<file path="config.mk">
export PLATFORM = ihp-sg13g2
export DESIGN_NAME = mips_multicycle_ctrl
export DESIGN_NICKNAME = d
export VERILOG_FILES = /design/src/rtl/mips_multicycle_ctrl.sv
export SDC_FILE = /design/constraint.sdc
export NUM_CORES = 1
export LEC_CHECK = 0
export ABC_AREA = 1
export BUFFER_PORTS_ARGS = -buffer_cell sg13g2_buf_2
export CAP_MARGIN = 20
export CORE_MARGIN = 20
export CORE_UTILIZATION = 24
export CTS_CLUSTER_SIZE = 6
export DETAILED_ROUTE_END_ITERATION = 8
export PLACE_DENSITY = 0.54
export RECOVER_POWER = 50
export SLEW_MARGIN = 40
export SYNTH_ARGS = -nofsm -noshare
export SYNTH_HDL_FRONTEND = slang
export SYNTH_SLANG_ARGS = --single-unit
</file>
<file path="constraint.sdc">
create_clock -name clk -period 0.8 [get_ports clk]
set_input_delay 0.16 -clock clk [delete_from_list [all_inputs] [get_ports clk]]
set_output_delay 0.16 -clock clk [all_outputs]
set_load 0.005 [all_outputs]
</file>
<file path="src/rtl/mips_multicycle_ctrl.sv">
// Moore-style control FSM for the multicycle MIPS datapath.
// Sequences fetch/decode/execute/memory/writeback and drives every datapath
// select and write enable. Memory accesses stall on the mem_ready handshake.
module mips_multicycle_ctrl #(
  parameter bit ILLEGAL_TRAP = 1'b1
) (
  input  logic       clk,
  input  logic       reset,
  input  logic [5:0] opcode,
  input  logic [5:0] funct,
  input  logic       zero,
  input  logic       mem_ready,
  output logic       ext_sign,
  output logic       pc_en,
  output logic [1:0] pc_src,
  output logic       iord,
  output logic       mem_read,
  output logic       mem_write,
  output logic       ir_write,
  output logic       reg_write,
  output logic       reg_dst,
  output logic       mem_to_reg,
  output logic       alu_src_a,
  output logic [1:0] alu_src_b,
  output logic [2:0] alu_ctrl,
  output logic       instr_done,
  output logic       illegal
);

  localparam logic [5:0] OP_R    = 6'b000000;
  localparam logic [5:0] OP_LW   = 6'b100011;
  localparam logic [5:0] OP_SW   = 6'b101011;
  localparam logic [5:0] OP_BEQ  = 6'b000100;
  localparam logic [5:0] OP_BNE  = 6'b000101;
  localparam logic [5:0] OP_ADDI = 6'b001000;
  localparam logic [5:0] OP_ANDI = 6'b001100;
  localparam logic [5:0] OP_ORI  = 6'b001101;
  localparam logic [5:0] OP_SLTI = 6'b001010;
  localparam logic [5:0] OP_J    = 6'b000010;

  localparam logic [2:0] ALU_ADD = 3'b010;
  localparam logic [2:0] ALU_SUB = 3'b110;
  localparam logic [2:0] ALU_AND = 3'b000;
  localparam logic [2:0] ALU_OR  = 3'b001;
  localparam logic [2:0] ALU_SLT = 3'b111;

  typedef enum logic [3:0] {
    S_FETCH    = 4'd0,
    S_DECODE   = 4'd1,
    S_MEMADR   = 4'd2,
    S_MEMREAD  = 4'd3,
    S_MEMWB    = 4'd4,
    S_MEMWRITE = 4'd5,
    S_EXECUTE  = 4'd6,
    S_ALUWB    = 4'd7,
    S_IEXEC    = 4'd8,
    S_IWB      = 4'd9,
    S_BRANCH   = 4'd10,
    S_JUMP     = 4'd11,
    S_ILLEGAL  = 4'd12
  } state_t;

  state_t state_q, state_d;

  // Map an R-type funct to {defined, alu_ctrl}; undefined functs keep add.
  function automatic logic [3:0] r_alu(input logic [5:0] fn);
    case (fn)
      6'b100000: r_alu = {1'b1, ALU_ADD};
      6'b100010: r_alu = {1'b1, ALU_SUB};
      6'b100100: r_alu = {1'b1, ALU_AND};
      6'b100101: r_alu = {1'b1, ALU_OR};
      6'b101010: r_alu = {1'b1, ALU_SLT};
      default:   r_alu = {1'b0, ALU_ADD};
    endcase
  endfunction

  logic       r_ok;
  logic [2:0] r_ctrl;
  logic [2:0] imm_ctrl;
  logic       is_logic_imm;
  logic       dec_ok;
  state_t     bad_target;

  assign {r_ok, r_ctrl} = r_alu(funct);
  assign is_logic_imm   = (opcode == OP_ANDI) || (opcode == OP_ORI);
  // An undefined instruction either traps or is retired from DECODE as a NOP.
  assign bad_target     = ILLEGAL_TRAP ? S_ILLEGAL : S_FETCH;

  // Classify the opcode/funct pair and pick the immediate ALU operation.
  always_comb begin
    dec_ok   = 1'b0;
    imm_ctrl = ALU_ADD;
    case (opcode)
      OP_R:                        dec_ok = r_ok;
      OP_LW, OP_SW, OP_BEQ,
      OP_BNE, OP_ADDI, OP_J:       dec_ok = 1'b1;
      OP_ANDI: begin dec_ok = 1'b1; imm_ctrl = ALU_AND; end
      OP_ORI:  begin dec_ok = 1'b1; imm_ctrl = ALU_OR;  end
      OP_SLTI: begin dec_ok = 1'b1; imm_ctrl = ALU_SLT; end
      default:                     dec_ok = 1'b0;
    endcase
  end

  // Next-state selection; unused encodings fall back to FETCH.
  always_comb begin
    state_d = S_FETCH;
    case (state_q)
      S_FETCH:  state_d = mem_ready ? S_DECODE : S_FETCH;
      S_DECODE: begin
        case (opcode)
          OP_LW, OP_SW:                        state_d = S_MEMADR;
          OP_R:                                state_d = r_ok ? S_EXECUTE : bad_target;
          OP_BEQ, OP_BNE:                      state_d = S_BRANCH;
          OP_ADDI, OP_ANDI, OP_ORI, OP_SLTI:   state_d = S_IEXEC;
          OP_J:                                state_d = S_JUMP;
          default:                             state_d = bad_target;
        endcase
      end
      S_MEMADR:   state_d = (opcode == OP_SW) ? S_MEMWRITE : S_MEMREAD;
      S_MEMREAD:  state_d = mem_ready ? S_MEMWB : S_MEMREAD;
      S_MEMWRITE: state_d = mem_ready ? S_FETCH : S_MEMWRITE;
      S_EXECUTE:  state_d = S_ALUWB;
      S_IEXEC:    state_d = S_IWB;
      default:    state_d = S_FETCH;
    endcase
  end

  // State register with synchronous reset to FETCH.
  always_ff @(posedge clk) begin
    if (reset) state_q <= S_FETCH;
    else       state_q <= state_d;
  end

  // Moore outputs from the current state; reset forces every output to its default.
  always_comb begin
    ext_sign   = 1'b1;
    pc_en      = 1'b0;
    pc_src     = 2'b00;
    iord       = 1'b0;
    mem_read   = 1'b0;
    mem_write  = 1'b0;
    ir_write   = 1'b0;
    reg_write  = 1'b0;
    reg_dst    = 1'b0;
    mem_to_reg = 1'b0;
    alu_src_a  = 1'b0;
    alu_src_b  = 2'b00;
    alu_ctrl   = ALU_ADD;
    instr_done = 1'b0;
    illegal    = 1'b0;
    if (!reset) begin
      // Only andi/ori zero-extend, and only once the IR holds the new instruction.
      if (state_q != S_FETCH && state_q != S_DECODE) ext_sign = ~is_logic_imm;
      case (state_q)
        S_FETCH: begin
          mem_read  = 1'b1;
          alu_src_b = 2'b01;
          pc_en     = mem_ready;
          ir_write  = mem_ready;
        end
        S_DECODE: begin
          alu_src_b  = 2'b11;
          instr_done = ~dec_ok & ~ILLEGAL_TRAP;
        end
        S_MEMADR: begin
          alu_src_a = 1'b1;
          alu_src_b = 2'b10;
        end
        S_MEMREAD: begin
          iord     = 1'b1;
          mem_read = 1'b1;
        end
        S_MEMWB: begin
          reg_write  = 1'b1;
          mem_to_reg = 1'b1;
          instr_done = 1'b1;
        end
        S_MEMWRITE: begin
          iord       = 1'b1;
          mem_write  = 1'b1;
          instr_done = mem_ready;
        end
        S_EXECUTE: begin
          alu_src_a = 1'b1;
          alu_ctrl  = r_ctrl;
        end
        S_ALUWB: begin
          reg_write  = 1'b1;
          reg_dst    = 1'b1;
          instr_done = 1'b1;
        end
        S_IEXEC: begin
          alu_src_a = 1'b1;
          alu_src_b = 2'b10;
          alu_ctrl  = imm_ctrl;
        end
        S_IWB: begin
          reg_write  = 1'b1;
          instr_done = 1'b1;
        end
        S_BRANCH: begin
          alu_src_a  = 1'b1;
          alu_ctrl   = ALU_SUB;
          pc_src     = 2'b01;
          pc_en      = (opcode == OP_BNE) ? ~zero : zero;
          instr_done = 1'b1;
        end
        S_JUMP: begin
          pc_src     = 2'b10;
          pc_en      = 1'b1;
          instr_done = 1'b1;
        end
        S_ILLEGAL: illegal = 1'b1;
        default: ;
      endcase
    end
  end

endmodule

</file>
# ---- After elaboration in Yosys (flattened, before gate mapping)
# Cells that the tools add are included.
# Widths: inputs -> output; s select.
dict set report totals {
  regBits 4
  in_bits 16
  out_inout_bits 19
}
dict set report op_classes {
  eq_ne 27
  muxes 40
  n_bitwise 2
  n_reduce_logical 14
}
# op n
set ops {}
lappend ops {{$eq 6x6->1 const B} 7}
lappend ops {{$pmux 4 s5} 2}
lappend ops {{$pmux 4 s7} 1}
lappend ops {{$eq 6x4->1 const B} 4}
lappend ops {{$mux 1} 24}
lappend ops {{$eq 4x4->1 const B} 5}
lappend ops {{$pmux 3 s3} 2}
lappend ops {{$eq 4x3->1 const B} 4}
lappend ops {{$eq 6x3->1 const B} 2}
lappend ops {{$mux 3} 4}
lappend ops {{$reduce_or 2->1} 5}
lappend ops {{$eq 4x2->1 const B} 2}
lappend ops {{$reduce_or 4->1} 2}
lappend ops {{$eq 6x2->1 const B} 1}
lappend ops {{$logic_not 6->1} 1}
lappend ops {{$pmux 2 s3} 1}
lappend ops {{$reduce_or 5->1} 1}
lappend ops {{$eq 4x1->1 const B} 1}
lappend ops {{$logic_not 4->1} 1}
lappend ops {{$mux 2} 2}
lappend ops {{$mux 4} 1}
lappend ops {{$ne 4x1->1 const B} 1}
lappend ops {{$pmux 2 s2} 1}
lappend ops {{$reduce_bool 4->1} 1}
lappend ops {{other kinds (6)} 7}

# ---- Depth between registers and ports, before layout
# Gate-level depths: netlist of run 1.
dict set report logic_depth {
  ltp_word 5
  ltp_mapped 10
  mapped_depth_nobuf 10
}

# ---- Worst setup path before layout of run 1
# No wires, ideal clock.
dict set report synth_path {
  path_kind {reg2out}
  start {register state_q[0]}
  end {output alu_ctrl[0]}
  arrival_time_ns 0.693
  slack_ns -0.053
  stages_incl_launch_ff 8
  n_path_buf 0
  path_cell_list {dfrbpq_1 > nor2_2 > inv_2 > nor2_2 > inv_1 > nor2_1 > a21oi_1 > a21oi_1}
}
dict set report synth_via {
  elab_chain_cells 3
}
# element line
set synth_rtl {}
lappend synth_rtl {{start: declaration} 63} ;# state_t state_q, state_d;
lappend synth_rtl {{start signal: assignment} 131} ;# else state_q <= state_d;
lappend synth_rtl {{$eq 4x4->1 / $eq 4x3->1 (equally long branches)} 154} ;# case (state_q)
lappend synth_rtl {{$pmux 3 s3 (*)} 154}
lappend synth_rtl {{$mux 3 (*)} 151} ;# if (!reset) begin
lappend synth_rtl {{end: declaration} 25} ;# output logic [2:0] alu_ctrl,
# Every way passes the cells marked *; elsewhere a longest branch is shown, timed or not.

# ---- Worst setup path after layout of run 1
dict set report layout_path {
  start {register state_q[3]}
  end {output instr_done}
}
dict set report layout_via {
  elab_chain_cells 4
}
# element line
set layout_rtl {}
lappend layout_rtl {{$eq 4x4->1 / $eq 4x3->1 (equally long branches)} 154}
lappend layout_rtl {{$reduce_or 5->1 (no line)} -}
lappend layout_rtl {{$pmux 1 s2 (*)} 154}
lappend layout_rtl {{$mux 1 (*)} 151}
lappend layout_rtl {{end: declaration} 26} ;# output logic instr_done,
# Marked as above.

==> flow_summary.json, run 1 <==
{
  "worst_path_largest_cell_delay_ns": 0.18,
  "io_buffers": 34,
  "core_um2": 5343,
  "crit_fanout": 3,
  "netlist_instances": 141,
  "grt_pass1_vias": 1131,
  "syn_to_final_growth_pct": 79.21,
  "yosysUniqueCellTypes": 23,
  "nets": 264,
  "violations": "negative setup slack",
  "n_antenna_cell": 0,
  "maxSlewHeadroom_pct": 92.40,
  "largest_reg_flops": 4,
  "cts_buffers": 3,
  "layout_setup_ws_ns": -0.3003,
  "critPathSlowestCell": "dfrbpq_1",
  "avgSynthCellArea_um2": 9.471,
  "dp_cells": 230,
  "metal3_length_um": 1634,
  "cp-start-kind": "register",
  "start_util_pct": 24.99,
  "top_register": "state_q",
  "fp.dieH_um": 114.6,
  "num_tap_cells": 0,
  "htreeDepth": 1,
  "status": "finished with violations",
  "arrival_ns": 0.94,
  "final_common_cell": "buf_1",
  "cts_tree": "built",
  "period_needed_ns": 1.100,
  "vias": 1130,
  "setup_viol": 23,
  "fin_util_pct": 44.79,
  "wl_metal4_um": 29,
  "antenna_found_initial": 0,
  "clock_skew_ns": 0.001339,
  "final_cell_area_um2": 2393,
  "power_density_nw_per_um2": 835.3,
  "ys_warn_count": 1,
  "fp.dieW_um": 114.6,
  "rows": 19,
  "placed_cell_area_um2": 2067,
  "route.detailed.drc": 0,
  "yosysSeqAreaShare_pct": 14.67,
  "worst_pin_slew_ns": 0.1905,
  "critPathKind": "register to output port",
  "max_freq_mhz": 908.8,
  "most-common-layout-cells": "buf_1 (52), buf_2 (42), nand2_1 (18)",
  "fp.dieArea_um2": 13130,
  "grt_util_all_layers_pct": 4.138,
  "top_regs": "state_q (4)",
  "fillers": 377,
  "grt_pass1_wl_um": 6206,
  "wl_per_cell_um": 16.03,
  "finalSetupTns_ns": -5.155,
  "synth-seq-cells": 4,
  "metal2_length_um": 2295,
  "dp_hpwl_um": 3337,
  "fin_crit_sh_pct": 137.5,
  "clockRootBuffer": "buf_4",
  "r2r-start": "state_q[1]",
  "clockBufferDepth": 2,
  "leakage_nw": 192.0,
  "critPathRequiredTime_ns": 0.64,
  "drv_fanout": 0,
  "pin_count": 35,
  "clk_pin_slew_ns": 0.03,
  "netlist_area_um2": 1335,
  "final_cell_count_no_fill": 247,
  "grt_max_degree": 8,
  "worstHoldStart": "mem_ready",
  "critPathCaptureType": "output port",
  "rsz0062_at_grt": "yes",
  "firstDrtPassIters": 4,
  "routabilityCongestion": 0.5007,
  "wl_um": 3959,
  "clk_latency_ns": 0.15,
  "finalHoldViolCount": 0,
  "ant_nets": 0,
  "grt_remaining_overflow": 0,
  "drtIter0Drc": 31,
  "final_max_slew_viol_count": 0,
  "critPathLaunch": "state_q[3]",
  "peakVddDrop_v": 0.005486,
  "path_cells": "inv_2 > nor2_2 > inv_2 > buf_1 > buf_1 > a21o_1 > a21oi_1 > buf_2",
  "holdCritPathClass": "input port to register",
  "clock-sinks": 4,
  "drv_cap": 0,
  "via_per_inst": 4.575,
  "drive_gt1_share_pct": 39.68
}
[per-stage QoR]
stage	total power [mW]	hold slack (ns)	worst slack [ns]
finish	1.999	0.3622	-0.3003
global route	2.132	0.4083	-0.3860
CTS	1.892	0.3613	-0.3046
detailed placement	1.353	0.4859	-0.2311
global placement	1.351	0.4858	-0.2197
floorplan	0.8917	0.3531	-0.04744
[path summary, 6_finish.rpt]
kind                              endpoint  slack (ns)  cells past startpoint
worst max-delay path            instr_done       -0.30                      8
worst min-delay path            state_q[2]        0.36                      5
worst max register to register  state_q[2]       -0.21                      9
worst min register to register  state_q[3]        0.54                      6
[power by group]
part | switching [mW] | internal, mW | total (mW)
Combinational | 0.645 | 0.741 | 1.39
Clock | 0.0568 | 0.150 | 0.207
Sequential | 0.0391 | 0.367 | 0.406
[routing by layer]
layer   global-route usage, %  up-vias  share of wire, %
Metal1                      -      664                 -
Metal2                  11.14      458                58
Metal5                      0        -                 0
Metal4                      0        0              0.73
Metal3                  6.055        8                41
[cells by family (layout without fill, tap and decap cells)]
family	Yosys count	count (layout)	synth area share (%)
AOI/OAI and AO/OA	19	19	13.58
buffers and inverters	27	130	12.77
DFF	4	4	14.67
other	1	4	0.5435
and+or+nand+nor	90	90	58.43
[final cells by class]
type / count / area (µm²) / area share (%)
clock buffer: 4 / 50.80 / 2.123
inverter: 26 / 176.0 / 7.354
multi-input combinational: 109 / 1038 / 43.37
sequential: 4 / 201.4 / 8.415
tie: 4 / 29.03 / 1.213
timing repair buffer: 100 / 898.1 / 37.53
[synth_stat cells]
library cell / count / area (µm²)
a21o_1: 2 / 25.40
o21ai_1: 4 / 36.29
nand2_2: 1 / 10.89
nor2_1: 22 / 159.7
a22oi_1: 1 / 10.85
nor3_1: 9 / 81.65
nand4_1: 3 / 32.66
nor4_1: 3 / 32.66
dfrbpq_1: 4 / 196.0
nand2_1: 23 / 166.9
nand2b_1: 4 / 36.29
a21oi_1: 12 / 108.9
inv_4: 1 / 10.89
tiehi: 1 / 7.258
inv_2: 9 / 65.32
nor3_2: 2 / 32.66
inv_1: 16 / 87.09
and2_1: 1 / 9.072
and3_1: 1 / 12.70
nand3_1: 9 / 81.65
buf_1: 1 / 7.258
nor2_2: 8 / 87.09
nor2b_1: 4 / 36.29
[worst max-delay path, delay by kind of cell (launching register included)]
kind,cells,cell delay (ns)
AOI/OAI and AO/OA,2,0.19
buffers and inverters,5,0.35
DFF,1,0.18
and+or+nand+nor,1,0.06
[what timing repair did]
action / in CTS / in global routing
setup endpoints to repair: 23 / 23
pin swaps: 15 / 7
gates resized for setup: 24 / 12
hold buffers: 0 / 0
setup buffers: 11 / 5
No activity file was read; power rests on OpenSTA's default activity.
==> run 2, diff against run 1 <==
SKIP_CTS_REPAIR_TIMING = 1   (was not set)
==> flow_summary.json, run 2 (same netlist as run 1, synthesis figures left out) <==
{
  "htreeDepth": 1,
  "r2r-end": "state_q[2]",
  "max_freq_mhz": 902.0,
  "cts_buffers": 3,
  "period_needed_ns": 1.109,
  "r2r_cells": 9,
  "fp.dieArea_um2": 13130,
  "top_regs": "state_q (4)",
  "finalSetupTns_ns": -5.298,
  "final_max_slew_viol_count": 0,
  "firstDrtPassIters": 4,
  "cp-start-kind": "register",
  "clock-sinks": 4,
  "status": "finished with violations",
  "core_um2": 5343,
  "grt_util_all_layers_pct": 3.976,
  "wl_um": 3806,
  "io_buffers": 34,
  "fin_crit_sh_pct": 138.6,
  "fin_util_pct": 42.89,
  "p_switching_mw": 0.6986,
  "clk_pin_slew_ns": 0.03,
  "start_util_pct": 24.99,
  "setup_viol": 23,
  "layout_setup_ws_ns": -0.3086,
  "crit_fanout": 5,
  "fp.dieH_um": 114.6,
  "syn_to_final_growth_pct": 71.60,
  "drtIter0Drc": 29,
  "worst_pin_slew_ns": 0.1882,
  "holdCritPathClass": "input port to register",
  "clockRootBuffer": "buf_4",
  "fillers": 383,
  "wl_per_cell_um": 15.99,
  "p_seq_share_pct": 22.5,
  "drv_cap": 0,
  "grt_pass1_wl_um": 5954,
  "clk_latency_ns": 0.15,
  "largest_reg_flops": 4,
  "clock_skew_ns": 0.001167,
  "r2r_setup_slack_ns": -0.22,
  "critPathCaptureType": "output port",
  "clockBufferDepth": 2,
  "maxSlewHeadroom_pct": 92.50,
  "n_antenna_cell": 0,
  "critPathRequiredTime_ns": 0.64,
  "cellInternalPower_mw": 1.121,
  "power_density_nw_per_um2": 794.1,
  "finalHoldViolCount": 0,
  "violations": "negative setup slack",
  "peakVddDrop_v": 0.005321,
  "r2r-start": "state_q[0]",
  "top_register": "state_q",
  "power_frac_comb_pct": 66.1,
  "most-common-layout-cells": "buf_1 (47), buf_2 (41), nand2_1 (19)",
  "hold_depth": 5,
  "rsz0062_at_grt": "yes",
  "drive_gt1_share_pct": 39.50,
  "grt_remaining_overflow": 0,
  "dp_hpwl_um": 3337,
  "nets": 255,
  "critPathKind": "register to output port",
  "rows": 19,
  "worstHoldStart": "mem_ready",
  "pin_count": 35,
  "p_sw_share_pct": 38.39,
  "vias": 1100,
  "power_frac_clock_pct": 11.4,
  "final_common_cell": "buf_1",
  "fp.dieW_um": 114.6,
  "via_per_inst": 4.622,
  "min_to": "state_q[2]",
  "arrival_ns": 0.95,
  "drv_fanout": 0,
  "ant_nets": 0,
  "power_mw": 1.820,
  "antenna_found_initial": 0,
  "cts_tree": "built",
  "grt_max_degree": 8,
  "routabilityCongestion": 0.5007,
  "leakage_nw": 196.3,
  "route.detailed.drc": 0,
  "num_tap_cells": 0,
  "grt_pass1_vias": 1103
}
[run 2: changes by cell type in the layout (fill, tap and decap cells not counted), sizes merged]
cell	before	now
buf	104	95
[run 2: power by group through the flow]
stage | clock network, mW | logic, mW | registers, mW
floorplan | 0 | 0.488 | 0.404
global placement | 0 | 0.945 | 0.406
detailed placement | 0 | 0.945 | 0.408
CTS | 0.210 | 0.950 | 0.405
global route | 0.220 | 1.32 | 0.412
finish | 0.207 | 1.20 | 0.409
[run 2: layout make-up]
| class | instances | area (µm²) | share of cell area [%] |
|---|---|---|---|
| Clock buffer | 4 | 50.80 | 2.217 |
| Inverter | 26 | 174.2 | 7.601 |
| Multi-Input combinational cell | 109 | 1045 | 45.61 |
| Sequential cell | 4 | 201.4 | 8.789 |
| Tie cell | 4 | 29.03 | 1.267 |
| Timing Repair Buffer | 91 | 791.1 | 34.52 |
[run 2: how the worst max path moves through the flow]
stage / startpoint / endpoint / slack, ns / cells after the start
after floorplan: state_q[0] / alu_ctrl[0] / -0.05 / 6
after CTS: state_q[3] / alu_ctrl[1] / -0.33 / 9
final: state_q[2] / iord / -0.31 / 7
after global routing: state_q[3] / alu_ctrl[2] / -0.38 / 8
after detailed placement: opcode[1] / pc_en / -0.23 / 10
after global placement: opcode[1] / pc_en / -0.22 / 10
[run 2: through the flow]
step / instances / hold slack [ns] / setup slack (ns) / cell area [µm²]
6_report: 238 / 0.3697 / -0.3086 / 2292
5_1_grt: 238 / 0.4131 / -0.3842 / 2292
4_1_cts: 234 / 0.3692 / -0.3260 / 2117
3_5_place_dp: 230 / 0.4859 / -0.2311 / 2067
3_3_place_gp: 230 / 0.4858 / -0.2197 / 2067
2_1_floorplan: 144 / 0.3531 / -0.04744 / 1368
[run 2: per-layer routing]
metal,routed length (µm),share of wire (%),track usage [%],vias up
Metal5,0,0,0,-
Metal4,10,0.26,0,0
Metal3,1634,43,6.112,4
Metal2,2161,57,10.31,449
Metal1,-,-,-,647
[run 2: critical path, stage by stage (launching register included)]
cell and delay (ns):
dfrbpq_2 0.21, nand2_2 0.12, buf_1 0.10, nor2_2 0.10
inv_2 0.06, nor2_2 0.06, a21o_1 0.08, buf_2 0.08
==> run 3, diff against run 2 <==
SKIP_LAST_GASP = 1   (was not set)
==> flow_summary.json, run 3 (same netlist as run 1, synthesis figures left out) <==
{
  "status": "finished with violations",
  "violations": "negative setup slack",
  "htreeDepth": 1,
  "num_tap_cells": 0,
  "cts_tree": "built",
  "critPathKind": "register to output port",
  "clk_pin_slew_ns": 0.03,
  "drv_cap": 0,
  "top_register": "state_q",
  "most-common-layout-cells": "buf_1 (48), buf_2 (40), nand2_1 (19)",
  "core_um2": 5343,
  "grt_util_all_layers_pct": 3.976,
  "fin_crit_sh_pct": 138.5,
  "clockRootBuffer": "buf_4",
  "cp-start-kind": "register",
  "drtIter0Drc": 28,
  "cellInternalPower_mw": 1.109,
  "ant_nets": 0,
  "worst_pin_slew_ns": 0.1935,
  "critPathCaptureType": "output port",
  "drive_gt1_share_pct": 37.82,
  "top_regs": "state_q (4)",
  "power_frac_comb_pct": 65.8,
  "fp.dieArea_um2": 13130,
  "firstDrtPassIters": 4,
  "rows": 19,
  "io_buffers": 34,
  "final_common_cell": "buf_1",
  "crit_fanout": 5,
  "fillers": 384,
  "leakage_nw": 197.2,
  "grt_pass1_wl_um": 5954,
  "finalSetupTns_ns": -5.349,
  "n_antenna_cell": 0,
  "fin_util_pct": 42.58,
  "wl_per_cell_um": 16.01,
  "finalHoldViolCount": 0,
  "p_sw_share_pct": 38.39,
  "clockBufferDepth": 2,
  "dp_hpwl_um": 3337,
  "peakVddDrop_v": 0.006772,
  "nets": 255,
  "routabilityCongestion": 0.5007,
  "drv_fanout": 0,
  "syn_to_final_growth_pct": 70.38,
  "grt_max_degree": 8,
  "antenna_found_initial": 0,
  "period_needed_ns": 1.108,
  "vias": 1096,
  "final_cell_count_no_fill": 238,
  "layout_setup_ws_ns": -0.3080,
  "p_switching_mw": 0.6911,
  "final_max_slew_viol_count": 0,
  "holdCritPathClass": "input port to register",
  "pin_count": 35,
  "setup_viol": 23,
  "fp.dieH_um": 114.6,
  "via_per_inst": 4.605,
  "wl_um": 3810,
  "power_density_nw_per_um2": 791.3,
  "start_util_pct": 24.99,
  "cts_buffers": 3,
  "clk_latency_ns": 0.15,
  "clock_skew_ns": 0.001046,
  "pre_cts_slack_ns": -0.2311,
  "rsz0062_at_grt": "yes",
  "route.detailed.drc": 0,
  "fp.dieW_um": 114.6,
  "max_freq_mhz": 902.6,
  "dp_cells": 230,
  "arrival_ns": 0.95,
  "maxSlewHeadroom_pct": 92.28,
  "p_seq_share_pct": 22.7,
  "largest_reg_flops": 4,
  "grt_remaining_overflow": 0,
  "grt_pass1_vias": 1103,
  "critPathRequiredTime_ns": 0.64,
  "power_frac_clock_pct": 11.5,
  "clock-sinks": 4
}
## run 3: layout make-up
type / count / area (µm²) / share of cell area, %
tie cells: 4 / 29.03 / 1.276
multi-input cells: 109 / 1031 / 45.30
clock buffers: 4 / 50.80 / 2.233
inverters: 26 / 174.2 / 7.655
flip-flops and latches: 4 / 201.4 / 8.852
repair buffers: 91 / 789.3 / 34.69
## run 3: worst paths after layout
check                  start         end  slack, ns  cells past startpoint
setup reg to reg  state_q[0]  state_q[2]      -0.22                      9
hold / removal     mem_ready  state_q[2]       0.37                      5
hold reg to reg   state_q[2]  state_q[1]       0.49                      5
setup / recovery  state_q[2]        iord      -0.31                      7
## run 3: power groups by stage
stage	Sequential (mW)	Clock [mW]	Combinational (mW)
after floorplan	0.404	0	0.488
after CTS	0.405	0.210	0.950
after global routing	0.412	0.220	1.30
after global placement	0.406	0	0.945
after detailed placement	0.408	0	0.945
final	0.408	0.208	1.18
## run 3: metal layers
layer,wire [µm],vias to the layer above,global-route usage [%]
Metal5,0,-,0
Metal2,2167,447,10.31
Metal3,1632,4,6.112
Metal4,10,0,0
Metal1,-,645,-
## run 3: metrics by stage
step / cell area, µm² / hold slack [ns] / total power, mW
floorplan: 1368 / 0.3531 / 0.8917
global route: 2275 / 0.4131 / 1.928
global placement: 2067 / 0.4858 / 1.351
finish: 2275 / 0.3704 / 1.800
detailed placement: 2067 / 0.4859 / 1.353
CTS: 2117 / 0.3692 / 1.565
## run 3: worst max-delay path: stages (launching register included)
cell and delay, ns:
dfrbpq_2 0.21, nand2_2 0.11, buf_1 0.10, nor2_2 0.10, inv_2 0.06, nor2_2 0.06
a21o_1 0.08, buf_2 0.08
